--- src/rtl/apb_pkg.sv ---
// Shared types and default widths for the APB master bridge.
package apb_pkg;

  localparam int unsigned DEFAULT_DATA_WIDTH     = 32;
  localparam int unsigned DEFAULT_ADDR_WIDTH     = 32;
  localparam int unsigned DEFAULT_TIMEOUT_CYCLES = 255;
  // Wide enough for the largest legal TIMEOUT_CYCLES (65535).
  localparam int unsigned TIMEOUT_CNT_WIDTH      = 16;

  typedef enum logic [1:0] {
    ST_IDLE   = 2'd0,
    ST_SETUP  = 2'd1,
    ST_ACCESS = 2'd2
  } apb_state_e;

endpackage

--- src/rtl/apb_master_bridge.sv ---
// APB4 master bridge: turns a valid/ready command into one APB transfer and
// returns a single-cycle response pulse.
// Optional feature: define APB_MASTER_TIMEOUT_EN to abort ACCESS phases that
// see PREADY=0 for TIMEOUT_CYCLES cycles (error response with zero data).
module apb_master_bridge
  import apb_pkg::*;
#(
  parameter int unsigned DATA_WIDTH     = DEFAULT_DATA_WIDTH,
  parameter int unsigned ADDR_WIDTH     = DEFAULT_ADDR_WIDTH,
  parameter int unsigned TIMEOUT_CYCLES = DEFAULT_TIMEOUT_CYCLES
) (
  input  logic                    PCLK,
  input  logic                    PRESETn,
  // command side
  input  logic                    req_valid_i,
  output logic                    req_ready_o,
  input  logic [ADDR_WIDTH-1:0]   req_addr_i,
  input  logic                    req_write_i,
  input  logic [DATA_WIDTH-1:0]   req_wdata_i,
  input  logic [DATA_WIDTH/8-1:0] req_strb_i,
  // response side
  output logic                    rsp_valid_o,
  output logic [DATA_WIDTH-1:0]   rsp_rdata_o,
  output logic                    rsp_err_o,
  // APB4 master
  output logic [ADDR_WIDTH-1:0]   PADDR,
  output logic                    PSEL,
  output logic                    PENABLE,
  output logic                    PWRITE,
  output logic [DATA_WIDTH-1:0]   PWDATA,
  output logic [DATA_WIDTH/8-1:0] PSTRB,
  input  logic                    PREADY,
  input  logic [DATA_WIDTH-1:0]   PRDATA,
  input  logic                    PSLVERR
);

  localparam int unsigned STRB_WIDTH = DATA_WIDTH / 8;
  localparam int unsigned CNT_WIDTH  = TIMEOUT_CNT_WIDTH;

  // Elaboration-time sanity check on the configuration.
  if ((TIMEOUT_CYCLES < 1) || (TIMEOUT_CYCLES > 65535) || ((DATA_WIDTH % 8) != 0)) begin : g_param_check
    $error("apb_master_bridge: illegal DATA_WIDTH or TIMEOUT_CYCLES");
  end

  apb_state_e state_q;
  apb_state_e state_d;
  logic       accept_c;
  logic       done_c;
  logic       timeout_c;
  logic       psel_d;
  logic       penable_d;
  logic       ready_d;

`ifdef APB_MASTER_TIMEOUT_EN
  logic [CNT_WIDTH-1:0] cnt_q;

  // Count stalled ACCESS cycles; restart for every new transfer in SETUP.
  always_ff @(posedge PCLK or negedge PRESETn) begin
    if (!PRESETn) begin
      cnt_q <= '0;
    end else if (state_q == ST_SETUP) begin
      cnt_q <= '0;
    end else if ((state_q == ST_ACCESS) && !PREADY) begin
      cnt_q <= cnt_q + CNT_WIDTH'(1);
    end
  end

  // Fires on the stalled cycle that brings the count to TIMEOUT_CYCLES.
  assign timeout_c = (state_q == ST_ACCESS) && !PREADY &&
                     (cnt_q == CNT_WIDTH'(TIMEOUT_CYCLES - 1));
`else
  assign timeout_c = 1'b0;
`endif

  // State register.
  always_ff @(posedge PCLK or negedge PRESETn) begin
    if (!PRESETn) begin
      state_q <= ST_IDLE;
    end else begin
      state_q <= state_d;
    end
  end

  // Next-state logic; PREADY wins over a coincident timeout.
  always_comb begin
    state_d  = state_q;
    accept_c = 1'b0;
    done_c   = 1'b0;
    case (state_q)
      ST_IDLE: begin
        if (req_valid_i) begin
          accept_c = 1'b1;
          state_d  = ST_SETUP;
        end
      end
      ST_SETUP: begin
        state_d = ST_ACCESS;
      end
      ST_ACCESS: begin
        if (PREADY) begin
          done_c  = 1'b1;
          state_d = ST_IDLE;
        end else if (timeout_c) begin
          state_d = ST_IDLE;
        end
      end
      default: begin
        state_d = ST_IDLE;
      end
    endcase
  end

  // Phase outputs decoded from the upcoming state so they can be registered.
  always_comb begin
    psel_d    = 1'b0;
    penable_d = 1'b0;
    ready_d   = 1'b0;
    case (state_d)
      ST_IDLE: begin
        ready_d = 1'b1;
      end
      ST_SETUP: begin
        psel_d = 1'b1;
      end
      ST_ACCESS: begin
        psel_d    = 1'b1;
        penable_d = 1'b1;
      end
      default: begin
        ready_d = 1'b0;
      end
    endcase
  end

  // Registered phase outputs; reset lands in IDLE, ready to accept.
  always_ff @(posedge PCLK or negedge PRESETn) begin
    if (!PRESETn) begin
      PSEL        <= 1'b0;
      PENABLE     <= 1'b0;
      req_ready_o <= 1'b1;
    end else begin
      PSEL        <= psel_d;
      PENABLE     <= penable_d;
      req_ready_o <= ready_d;
    end
  end

  // Capture the command payload on acceptance; held through SETUP and ACCESS.
  always_ff @(posedge PCLK or negedge PRESETn) begin
    if (!PRESETn) begin
      PADDR  <= '0;
      PWRITE <= 1'b0;
      PWDATA <= '0;
      PSTRB  <= '0;
    end else if (accept_c) begin
      PADDR  <= req_addr_i;
      PWRITE <= req_write_i;
      PWDATA <= req_wdata_i;
      PSTRB  <= req_write_i ? req_strb_i : STRB_WIDTH'(0);
    end
  end

  // Response pulse; data and error hold their last values between pulses.
  always_ff @(posedge PCLK or negedge PRESETn) begin
    if (!PRESETn) begin
      rsp_valid_o <= 1'b0;
      rsp_rdata_o <= '0;
      rsp_err_o   <= 1'b0;
    end else begin
      rsp_valid_o <= done_c | timeout_c;
      if (done_c) begin
        rsp_rdata_o <= PWRITE ? DATA_WIDTH'(0) : PRDATA;
        rsp_err_o   <= PSLVERR;
      end else if (timeout_c) begin
        rsp_rdata_o <= '0;
        rsp_err_o   <= 1'b1;
      end
    end
  end

endmodule

--- config.mk ---
export PLATFORM = asap7
export DESIGN_NAME = apb_master_bridge
export DESIGN_NICKNAME = d
export VERILOG_FILES = /design/src/rtl/apb_pkg.sv /design/src/rtl/apb_master_bridge.sv
export SDC_FILE = /design/constraint.sdc
export NUM_CORES = 1
export LEC_CHECK = 0
export ABC_AREA = 1
export BUFFER_PORTS_ARGS = -buffer_cell BUFx2_ASAP7_75t_R
export CAP_MARGIN = 10
export CORE_MARGIN = 2
export CORE_UTILIZATION = 53
export CORNER = WC
export DETAILED_ROUTE_END_ITERATION = 12
export GPL_ROUTABILITY_DRIVEN = 1
export PLACE_DENSITY_LB_ADDON = 0.12
export SYNTH_ARGS = -nofsm -noshare
export SYNTH_HDL_FRONTEND = slang
export SYNTH_SLANG_ARGS = --single-unit
--- constraint.sdc ---
# times in ps, capacitances in fF
create_clock -name PCLK -period 380 [get_ports PCLK]
set_input_delay 19 -clock PCLK [delete_from_list [all_inputs] [get_ports PCLK]]
set_output_delay 19 -clock PCLK [all_outputs]
set_load 5 [all_outputs]
## Word-level counts from Yosys, hierarchy flattened

Cells that the tools add are included.

- Flip-flop bits (word level): 108
- Output and inout port bits: 106
- Word-level logic and storage cells: 32

- Eq/ne operators: 4
- Mux-type cells: 14
- Reduce and logical (&&, ||, !) cells: 3

Operators with widths:

| operator | number |
|---|---|
| $mux W32 | 2 |
| $mux W1 | 8 |
| $pmux W2 S3 | 1 |
| $eq A2 B1 Y1 const B | 2 |
| $eq A2 B2 Y1 const B | 2 |
| $logic_not A2 Y1 | 2 |
| $mux W2 | 2 |
| $mux W4 | 1 |
| $reduce_or A2 Y1 | 1 |

## Depth between registers and ports, before layout

Gate-level depths: netlist (run 1).

- Depth in word-level cells: 5
- Gate-level depth with buffers: 7

## Worst setup path after synthesis (run 1)

OpenSTA, ideal clock, no wires.

- Kind: register to register
- From: register state_q[0]
- To: register rsp_rdata_o[22]
- Library setup time: 37.0 ps
- Data arrival time: 312.4 ps
- Path slack: 30.6 ps
- Stages on the path, launching flop included: 6
- Path buffers: 1
- Period minus slack after synthesis: 349.4 ps
- Cells stage by stage: DFFASRHQNx1 INVx1 NOR2x2 BUFx12f NAND3x1 NAND2x1

- Cells in the longest elaborated chain, start to end: 2

Ends and longest elaborated chain:

| what | RTL line | text |
|---|---|---|
| start: declaration | apb_master_bridge.sv:45 | `apb_state_e state_q;` |
| start signal: assignment | apb_master_bridge.sv:80 | `state_q <= state_d;` |
| $eq A2 B2 Y1 | apb_master_bridge.sv:89 | `case (state_q)` |
| $mux W1 | apb_master_bridge.sv:89 |  |
| end signal: assignment | apb_master_bridge.sv:172 | `rsp_rdata_o <= PWRITE ? DATA_WIDTH'(0) : PRDATA;` |
| end: declaration | apb_master_bridge.sv:23 | `output logic [DATA_WIDTH-1:0] rsp_rdata_o,` |

No other way between the ends.
A chain may end at the register's enable or synchronous reset.

## Worst setup path after layout (run 1)

- From: register state_q[0]
- To: register PADDR[8]

- Cells in the longest elaborated chain, start to end: 2

Ends and longest elaborated chain:

| what | RTL line | text |
|---|---|---|
| $logic_not A2 Y1 | apb_master_bridge.sv:89 |  |
| $mux W1 | apb_master_bridge.sv:89 |  |
| end signal: assignment | apb_master_bridge.sv:156 | `PADDR <= req_addr_i;` |
| end: declaration | apb_master_bridge.sv:26 | `output logic [ADDR_WIDTH-1:0] PADDR,` |

No other way between the ends.

==> results of run 1 <==
[registers in the layout, summed over array words and instances (netlist names)]
name	flops
PSEL	1
state_q	1
PWDATA	32
PWRITE	1
PADDR	32
PENABLE	1
PSTRB	4
req_ready_o	1
rsp_rdata_o	32
rsp_err_o	1
rsp_valid_o	1
[kinds of logic after synthesis]
family | Yosys count
buf+inv | 141
simple gates | 307
flops | 107
compound gates | 42
other cells | 1
[layer usage]
metal / global-route usage (%) / share of wire (%) / up-vias
M1: - / - / 2806
M2: 18.86 / 30 / 3881
M3: 21.52 / 52 / 530
M4: 4.264 / 12 / 150
M5: 3.922 / 6.0 / 2
M6: 0 / 0 / 0
M7: 0 / 0 / -
[report_power, final]
part | internal (mW) | total (mW) | switching [mW]
registers | 0.420 | 0.457 | 0.0368
logic | 0.336 | 0.970 | 0.634
clock network | 0.0610 | 0.143 | 0.0824
[cell type report]
cell class | count | area share, %
Multi-Input combinational cell | 349 | 27.87
Tap cell | 92 | 2.093
Tie cell | 107 | 3.651
Clock buffer | 15 | 1.297
Sequential cell | 107 | 31.64
Timing Repair Buffer | 506 | 29.62
Inverter | 109 | 3.776
Clock inverter | 1 | 0.05687
[tightest hold or removal path: cells and delay by family]
kind	cells	cell delay, ps
buffers and inverters	2	51
and+or+nand+nor	3	62
[worst min-delay path by stage]
stage	slack, ps	to	cells past startpoint
4_1_cts	-27	rsp_rdata_o[19]$_DFFE_PN0P_	4
3_5_place_dp	55	PWDATA[13]$_DFFE_PN0P_	3
5_1_grt	-0.4	rsp_err_o$_DFFE_PN0P_	5
6_report	6	rsp_rdata_o[16]$_DFFE_PN0P_	5
3_3_place_gp	54	PSTRB[3]$_DFFE_PN0P_	3
2_1_floorplan	-24	req_ready_o$_DFF_PN1_	0
[synth_stat cells]
cell type	instances
AND2x2	32
BUFx12f	7
BUFx2	14
BUFx3	10
BUFx6f	1
DFFASRHQNx1	107
INVx1	106
INVx2	2
INVx3	1
NAND2x1	216
NAND2x2	20
NAND3x1	34
NAND3x2	1
NOR2x1	2
NOR2x2	2
OAI21x1	42
TIEHIx1	1
[per-stage QoR]
| step | std cells | setup WS, ps | hold WS (ps) | utilization, % | power, mW |
|---|---|---|---|---|---|
| after floorplan | 704 | 30.62 | -23.84 | - | 1.165 |
| after global placement | 996 | 23.80 | 53.77 | 68.00 | 1.353 |
| after detailed placement | 996 | 18.69 | 54.78 | 68.00 | 1.365 |
| after CTS | 1215 | 10.14 | -27.18 | 78.62 | 1.550 |
| after global routing | 1286 | 22.30 | -0.4356 | 82.03 | 1.627 |
| final | 1286 | 33.82 | 5.613 | 82.03 | 1.571 |
[timing repair]
| action | CTS | global route |
|---|---|---|
| hold endpoints to repair | 147 | 50 |
| hold buffers | 203 | 69 |
| endpoints found under the setup margin | 0 | 22 |
| setup buffers | 0 | 2 |
==> impl_metrics.py, run 1 <==
metrics = {
    "outcome": {
        "status": "finished, final reports clean",
    },
    "timing": {
        "rsz0062_at_grt": "no",
        "relSlewSlack_pct": 29.27,
        "setup_violations": 0,
        "tns_ps": 0,
        "post-route-min-period_ps": 346.2,
        "finalCritPeriodShare_pct": 91.10,
        "fmaxAchievable_mhz": 2889,
        "finClkSkew_ps": 6.917,
        "drv_slew": 0,
        "worstMarginPinSlew_ps": 226.3,
        "finalHoldViolations": 0,
    },
    "cts": {
        "cts_tree": "done",
        "clk_pin_slew_worst_paths_ps": 44,
        "cts_root_buffer": "BUFx4",
        "numClockSinks": 107,
        "h-tree-depth": 3,
        "cts_buffers": 9,
        "worstSkewPairLatency_ps": 97,
        "clock_path_buffers": 2,
    },
    "logic_synthesis": {
        "synth_warnings": 1,
        "synth-simple-area-share_pct": 36.25,
        "synth_area_leader_cell": "DFFASRHQNx1",
        "synth-compound-area-share_pct": 5.761,
        "synth.top_cell.area_share_pct": 47.70,
        "ys_types": 17,
        "yosys.area_share.xor_xnor_pct": 0,
        "syn-instance-count": 598,
        "synthTopCellsByArea": "DFFASRHQNx1 48%, NAND2x1 22%, NAND3x1 6.4%",
        "syn_area_sq_um": 85.03,
        "synth-adder-area-share_pct": 0,
        "postSynthAreaPerCell_sq_um": 0.1422,
        "ys_seq_elements": 107,
        "yosysSeqAreaShare_pct": 47.70,
        "synth_comb_area_leader": "simple AND/OR/NAND/NOR gates",
    },
    "floorplan": {
        "start_util_pct": 54.41,
        "die-area_sq_um": 277.8,
        "fp.dieW_um": 16.67,
        "core-area_sq_um": 156.3,
        "io_pins": 212,
        "rows": 46,
        "die_y_um": 16.67,
    },
    "critical_path": {
        "cp_max_fo": 12,
        "cp.depth": 6,
        "crit_buf_inv": 2,
        "reg2reg_slack_ps": 34,
        "worstSetupEndpoint": "PADDR[8]$_DFFE_PN0P_",
        "cp.arrival_ps": 414,
        "max_stage_delay_ps": 94,
        "crit_family": "buffers and inverters",
        "startpoint_type": "flop",
        "path_cells": "BUFx6f, NAND2x2, NOR2x2, BUFx2, NAND2x1, NAND2x1",
        "critical_path_class": "flop to flop",
        "slowest_stage": "DFFASRHQNx1",
        "r2r_start": "state_q[0]$_DFF_PN0_",
        "cp_common_cell": "NAND2x1",
        "rr_worst_depth": 6,
        "worstSetupStartpoint": "state_q[0]$_DFF_PN0_",
        "r2r-end": "PADDR[8]$_DFFE_PN0P_",
        "cp-end-kind": "flop",
        "required_ps": 447,
    },
    "global_route": {
        "overflow": 0,
        "track_usage_pct": 9.998,
        "grt_pass1_vias": 7032,
        "grt_start_max_net_pins": 46,
        "grt_pass1_wl_um": 3594,
    },
    "placement": {
        "dp_hpwl_um": 1590,
        "gp_congestion": 0.5722,
        "place_area_sq_um": 106.3,
        "io_buffers": 211,
    },
    "pwr": {
        "ir_worst_vdd_mv": 4.577,
        "power_density_nw_per_um2": 12250,
        "cellLeakagePower_nw": 1170,
    },
    "cells_and_area": {
        "area_growth_pct": 50.75,
        "final_common_cell": "BUFx2",
        "multi_input_area_sq_um": 35.72,
        "final_cell_mix": "490 x BUFx2, 216 x NAND2x1, 107 x DFFASRHQNx1, 107 x TIEHIx1, 106 x INVx1",
        "num-fill-cells": 664,
        "n_antenna_cell": 0,
        "final_area_sq_um": 128.2,
        "regArea_sq_um": 40.56,
        "drive_gt1_share_pct": 48.58,
        "fin_nets": 1295,
    },
    "route": {
        "vias_per_cell": 5.730,
        "routedLengthm2_um": 740,
        "wl_um": 2455,
        "wl_m4_um": 299,
        "dr_wl_m3_um": 1267,
        "drt-wirelength-per-cell_um": 1.909,
        "via_count": 7369,
        "drt_iter0_markers": 94,
        "drcViolationCount": 0,
        "drtAntennaViolNets": 0,
        "dr.pass1.iters": 4,
    },
    "hold_path": {
        "hp-class": "input pin to flop",
        "hp-start": "PRDATA[16]",
    },
    "flow_run": {
        "max_cap_violations": 0,
    },
}
Power figures use the tool's default switching activity.
==> run 2: changes to the inputs <==
Settings changed: CORE_UTILIZATION 53 to 41, CTS_CLUSTER_SIZE set to 10.
==> impl_metrics.py, run 2 (same netlist as run 1, synthesis figures left out) <==
metrics = {
    "timing": {
        "tns_ps": 0,
        "rsz0062_at_grt": "no",
        "worstMarginPinSlew_ps": 237.2,
        "worst_slack_ps": 19.66,
        "relSlewSlack_pct": 25.87,
        "setup_violations": 0,
        "fmaxAchievable_mhz": 2775,
        "finalHoldViolations": 0,
        "post-route-min-period_ps": 360.3,
        "finClkSkew_ps": 7.339,
        "finalCritPeriodShare_pct": 94.83,
        "hold_slack_ps": 3.723,
        "drv_slew": 0,
    },
    "pwr": {
        "switchingPower_uw": 743.4,
        "ir_worst_vdd_mv": 3.523,
        "p_clk_share_pct": 8.2,
        "seqPwrFrac_pct": 29.4,
        "sw_frac_of_total_pct": 48.00,
        "p_comb_share_pct": 62.5,
        "p_int_uw": 804.0,
        "cellLeakagePower_nw": 1163,
        "power_density_nw_per_um2": 12060,
    },
    "cts": {
        "worstSkewPairLatency_ps": 96,
        "cts_root_buffer": "BUFx4",
        "clk_pin_slew_worst_paths_ps": 44,
        "cts_buffers": 9,
        "h-tree-depth": 3,
        "cts_tree": "done",
        "clock_path_buffers": 2,
        "numClockSinks": 107,
    },
    "global_route": {
        "grt_pass1_wl_um": 3548,
        "busiest_layer": "M3",
        "use_m3_pct": 16.49,
        "overflow": 0,
        "m4_usage_pct": 4.011,
        "gr-usage-m2_pct": 15.84,
        "grt_start_max_net_pins": 37,
        "track_usage_pct": 8.046,
        "grt_pass1_vias": 6875,
    },
    "placement": {
        "pre_cts_ws_ps": 20.89,
        "gp_congestion": 0.5704,
        "dp_hpwl_um": 1653,
        "place_area_sq_um": 106.9,
        "io_buffers": 211,
    },
    "cells_and_area": {
        "regArea_sq_um": 40.56,
        "multi_input_area_sq_um": 35.72,
        "num-fill-cells": 1051,
        "final_cell_mix": "487 x BUFx2, 216 x NAND2x1, 107 x DFFASRHQNx1, 107 x TIEHIx1, 106 x INVx1",
        "drive_gt1_share_pct": 48.53,
        "final_area_sq_um": 128.4,
        "fin_util_pct": 63.89,
        "top_regs": "PADDR x32, PWDATA x32, rsp_rdata_o x32",
        "final_common_cell": "BUFx2",
        "area_growth_pct": 50.96,
        "n_antenna_cell": 0,
        "fin_nets": 1298,
    },
    "route": {
        "drt-wirelength-per-cell_um": 1.809,
        "drt_iter0_markers": 72,
        "dr.pass1.iters": 5,
        "drtAntennaViolNets": 0,
        "vias_per_cell": 5.540,
        "drcViolationCount": 0,
        "wl_um": 2346,
        "via_count": 7186,
    },
    "critical_path": {
        "path_cells": "BUFx6f, BUFx2, NOR2x2, BUFx2, NAND3x1, NAND2x1, BUFx2",
        "cp_max_fo": 7,
        "worstSetupEndpoint": "rsp_rdata_o[3]$_DFFE_PN0P_",
        "max_stage_delay_ps": 99,
        "rr_worst_depth": 7,
        "reg2reg_slack_ps": 20,
        "r2r_start": "PENABLE$_DFF_PN0_",
        "startpoint_type": "flop",
        "r2r-end": "rsp_rdata_o[3]$_DFFE_PN0P_",
        "critical_path_class": "flop to flop",
        "cp-end-kind": "flop",
        "worstSetupStartpoint": "PENABLE$_DFF_PN0_",
        "required_ps": 453,
        "cp.arrival_ps": 433,
        "slowest_stage": "DFFASRHQNx1",
        "cp_common_cell": "BUFx2",
    },
    "floorplan": {
        "fp.dieW_um": 18.40,
        "die-area_sq_um": 338.6,
        "start_util_pct": 42.32,
        "io_pins": 212,
        "core-area_sq_um": 200.9,
        "rows": 52,
        "die_y_um": 18.40,
    },
    "flow_run": {
        "max_cap_violations": 0,
    },
    "outcome": {
        "status": "finished, final reports clean",
    },
    "hold_path": {
        "hp-class": "input pin to flop",
    },
}
==> run 2: worst min path at each step <==
stage | from | endpoint | cells after the start
after floorplan | PRESETn | req_ready_o$_DFF_PN1_ | 0
after global placement | req_addr_i[19] | PADDR[19]$_DFFE_PN0P_ | 3
after detailed placement | req_addr_i[19] | PADDR[19]$_DFFE_PN0P_ | 3
after CTS | PRDATA[11] | rsp_rdata_o[11]$_DFFE_PN0P_ | 4
after global routing | PRDATA[8] | rsp_rdata_o[8]$_DFFE_PN0P_ | 5
final | PRDATA[8] | rsp_rdata_o[8]$_DFFE_PN0P_ | 5
==> run 2: area by class of cell <==
cell class	count	area share, %
clock buffers	10	0.8746
multi-input cells	349	27.83
tie cells	107	3.646
flip-flops and latches	107	31.60
clock inverters	2	0.1363
repair buffers	509	29.78
well taps	104	2.363
inverters	109	3.771
==> run 2: repair_timing <==
action                                 in CTS  in global routing
setup endpoints to repair                   0                 16
endpoints found under the hold margin     139                 63
setup buffers                               0                  2
hold buffers                              205                 67
==> run 2: critical path: cells and delay by family (launching register included) <==
| kind | cells | cell delay (ps) |
|---|---|---|
| and+or+nand+nor | 3 | 72 |
| DFF | 1 | 99 |
| buffers and inverters | 4 | 165 |
==> run 2: routing by layer <==
layer / vias up / wire [um]
M7: - / 0
M6: 0 / 0
M5: 0 / 137
M4: 135 / 269
M3: 411 / 1173
M2: 3832 / 766
M1: 2808 / -
==> run 2: stage by stage <==
| step | cells | total power [mW] |
|---|---|---|
| after floorplan | 704 | 1.165 |
| after global placement | 1011 | 1.361 |
| after detailed placement | 1011 | 1.368 |
| after CTS | 1228 | 1.539 |
| after global routing | 1297 | 1.609 |
| final | 1297 | 1.549 |
==> run 2: power groups by stage <==
stage | registers [mW] | logic [mW] | clock network (mW)
after floorplan | 0.461 | 0.705 | 0
after global placement | 0.467 | 0.894 | 0
after detailed placement | 0.468 | 0.900 | 0
after CTS | 0.460 | 0.951 | 0.128
after global routing | 0.460 | 1.01 | 0.134
final | 0.455 | 0.968 | 0.126
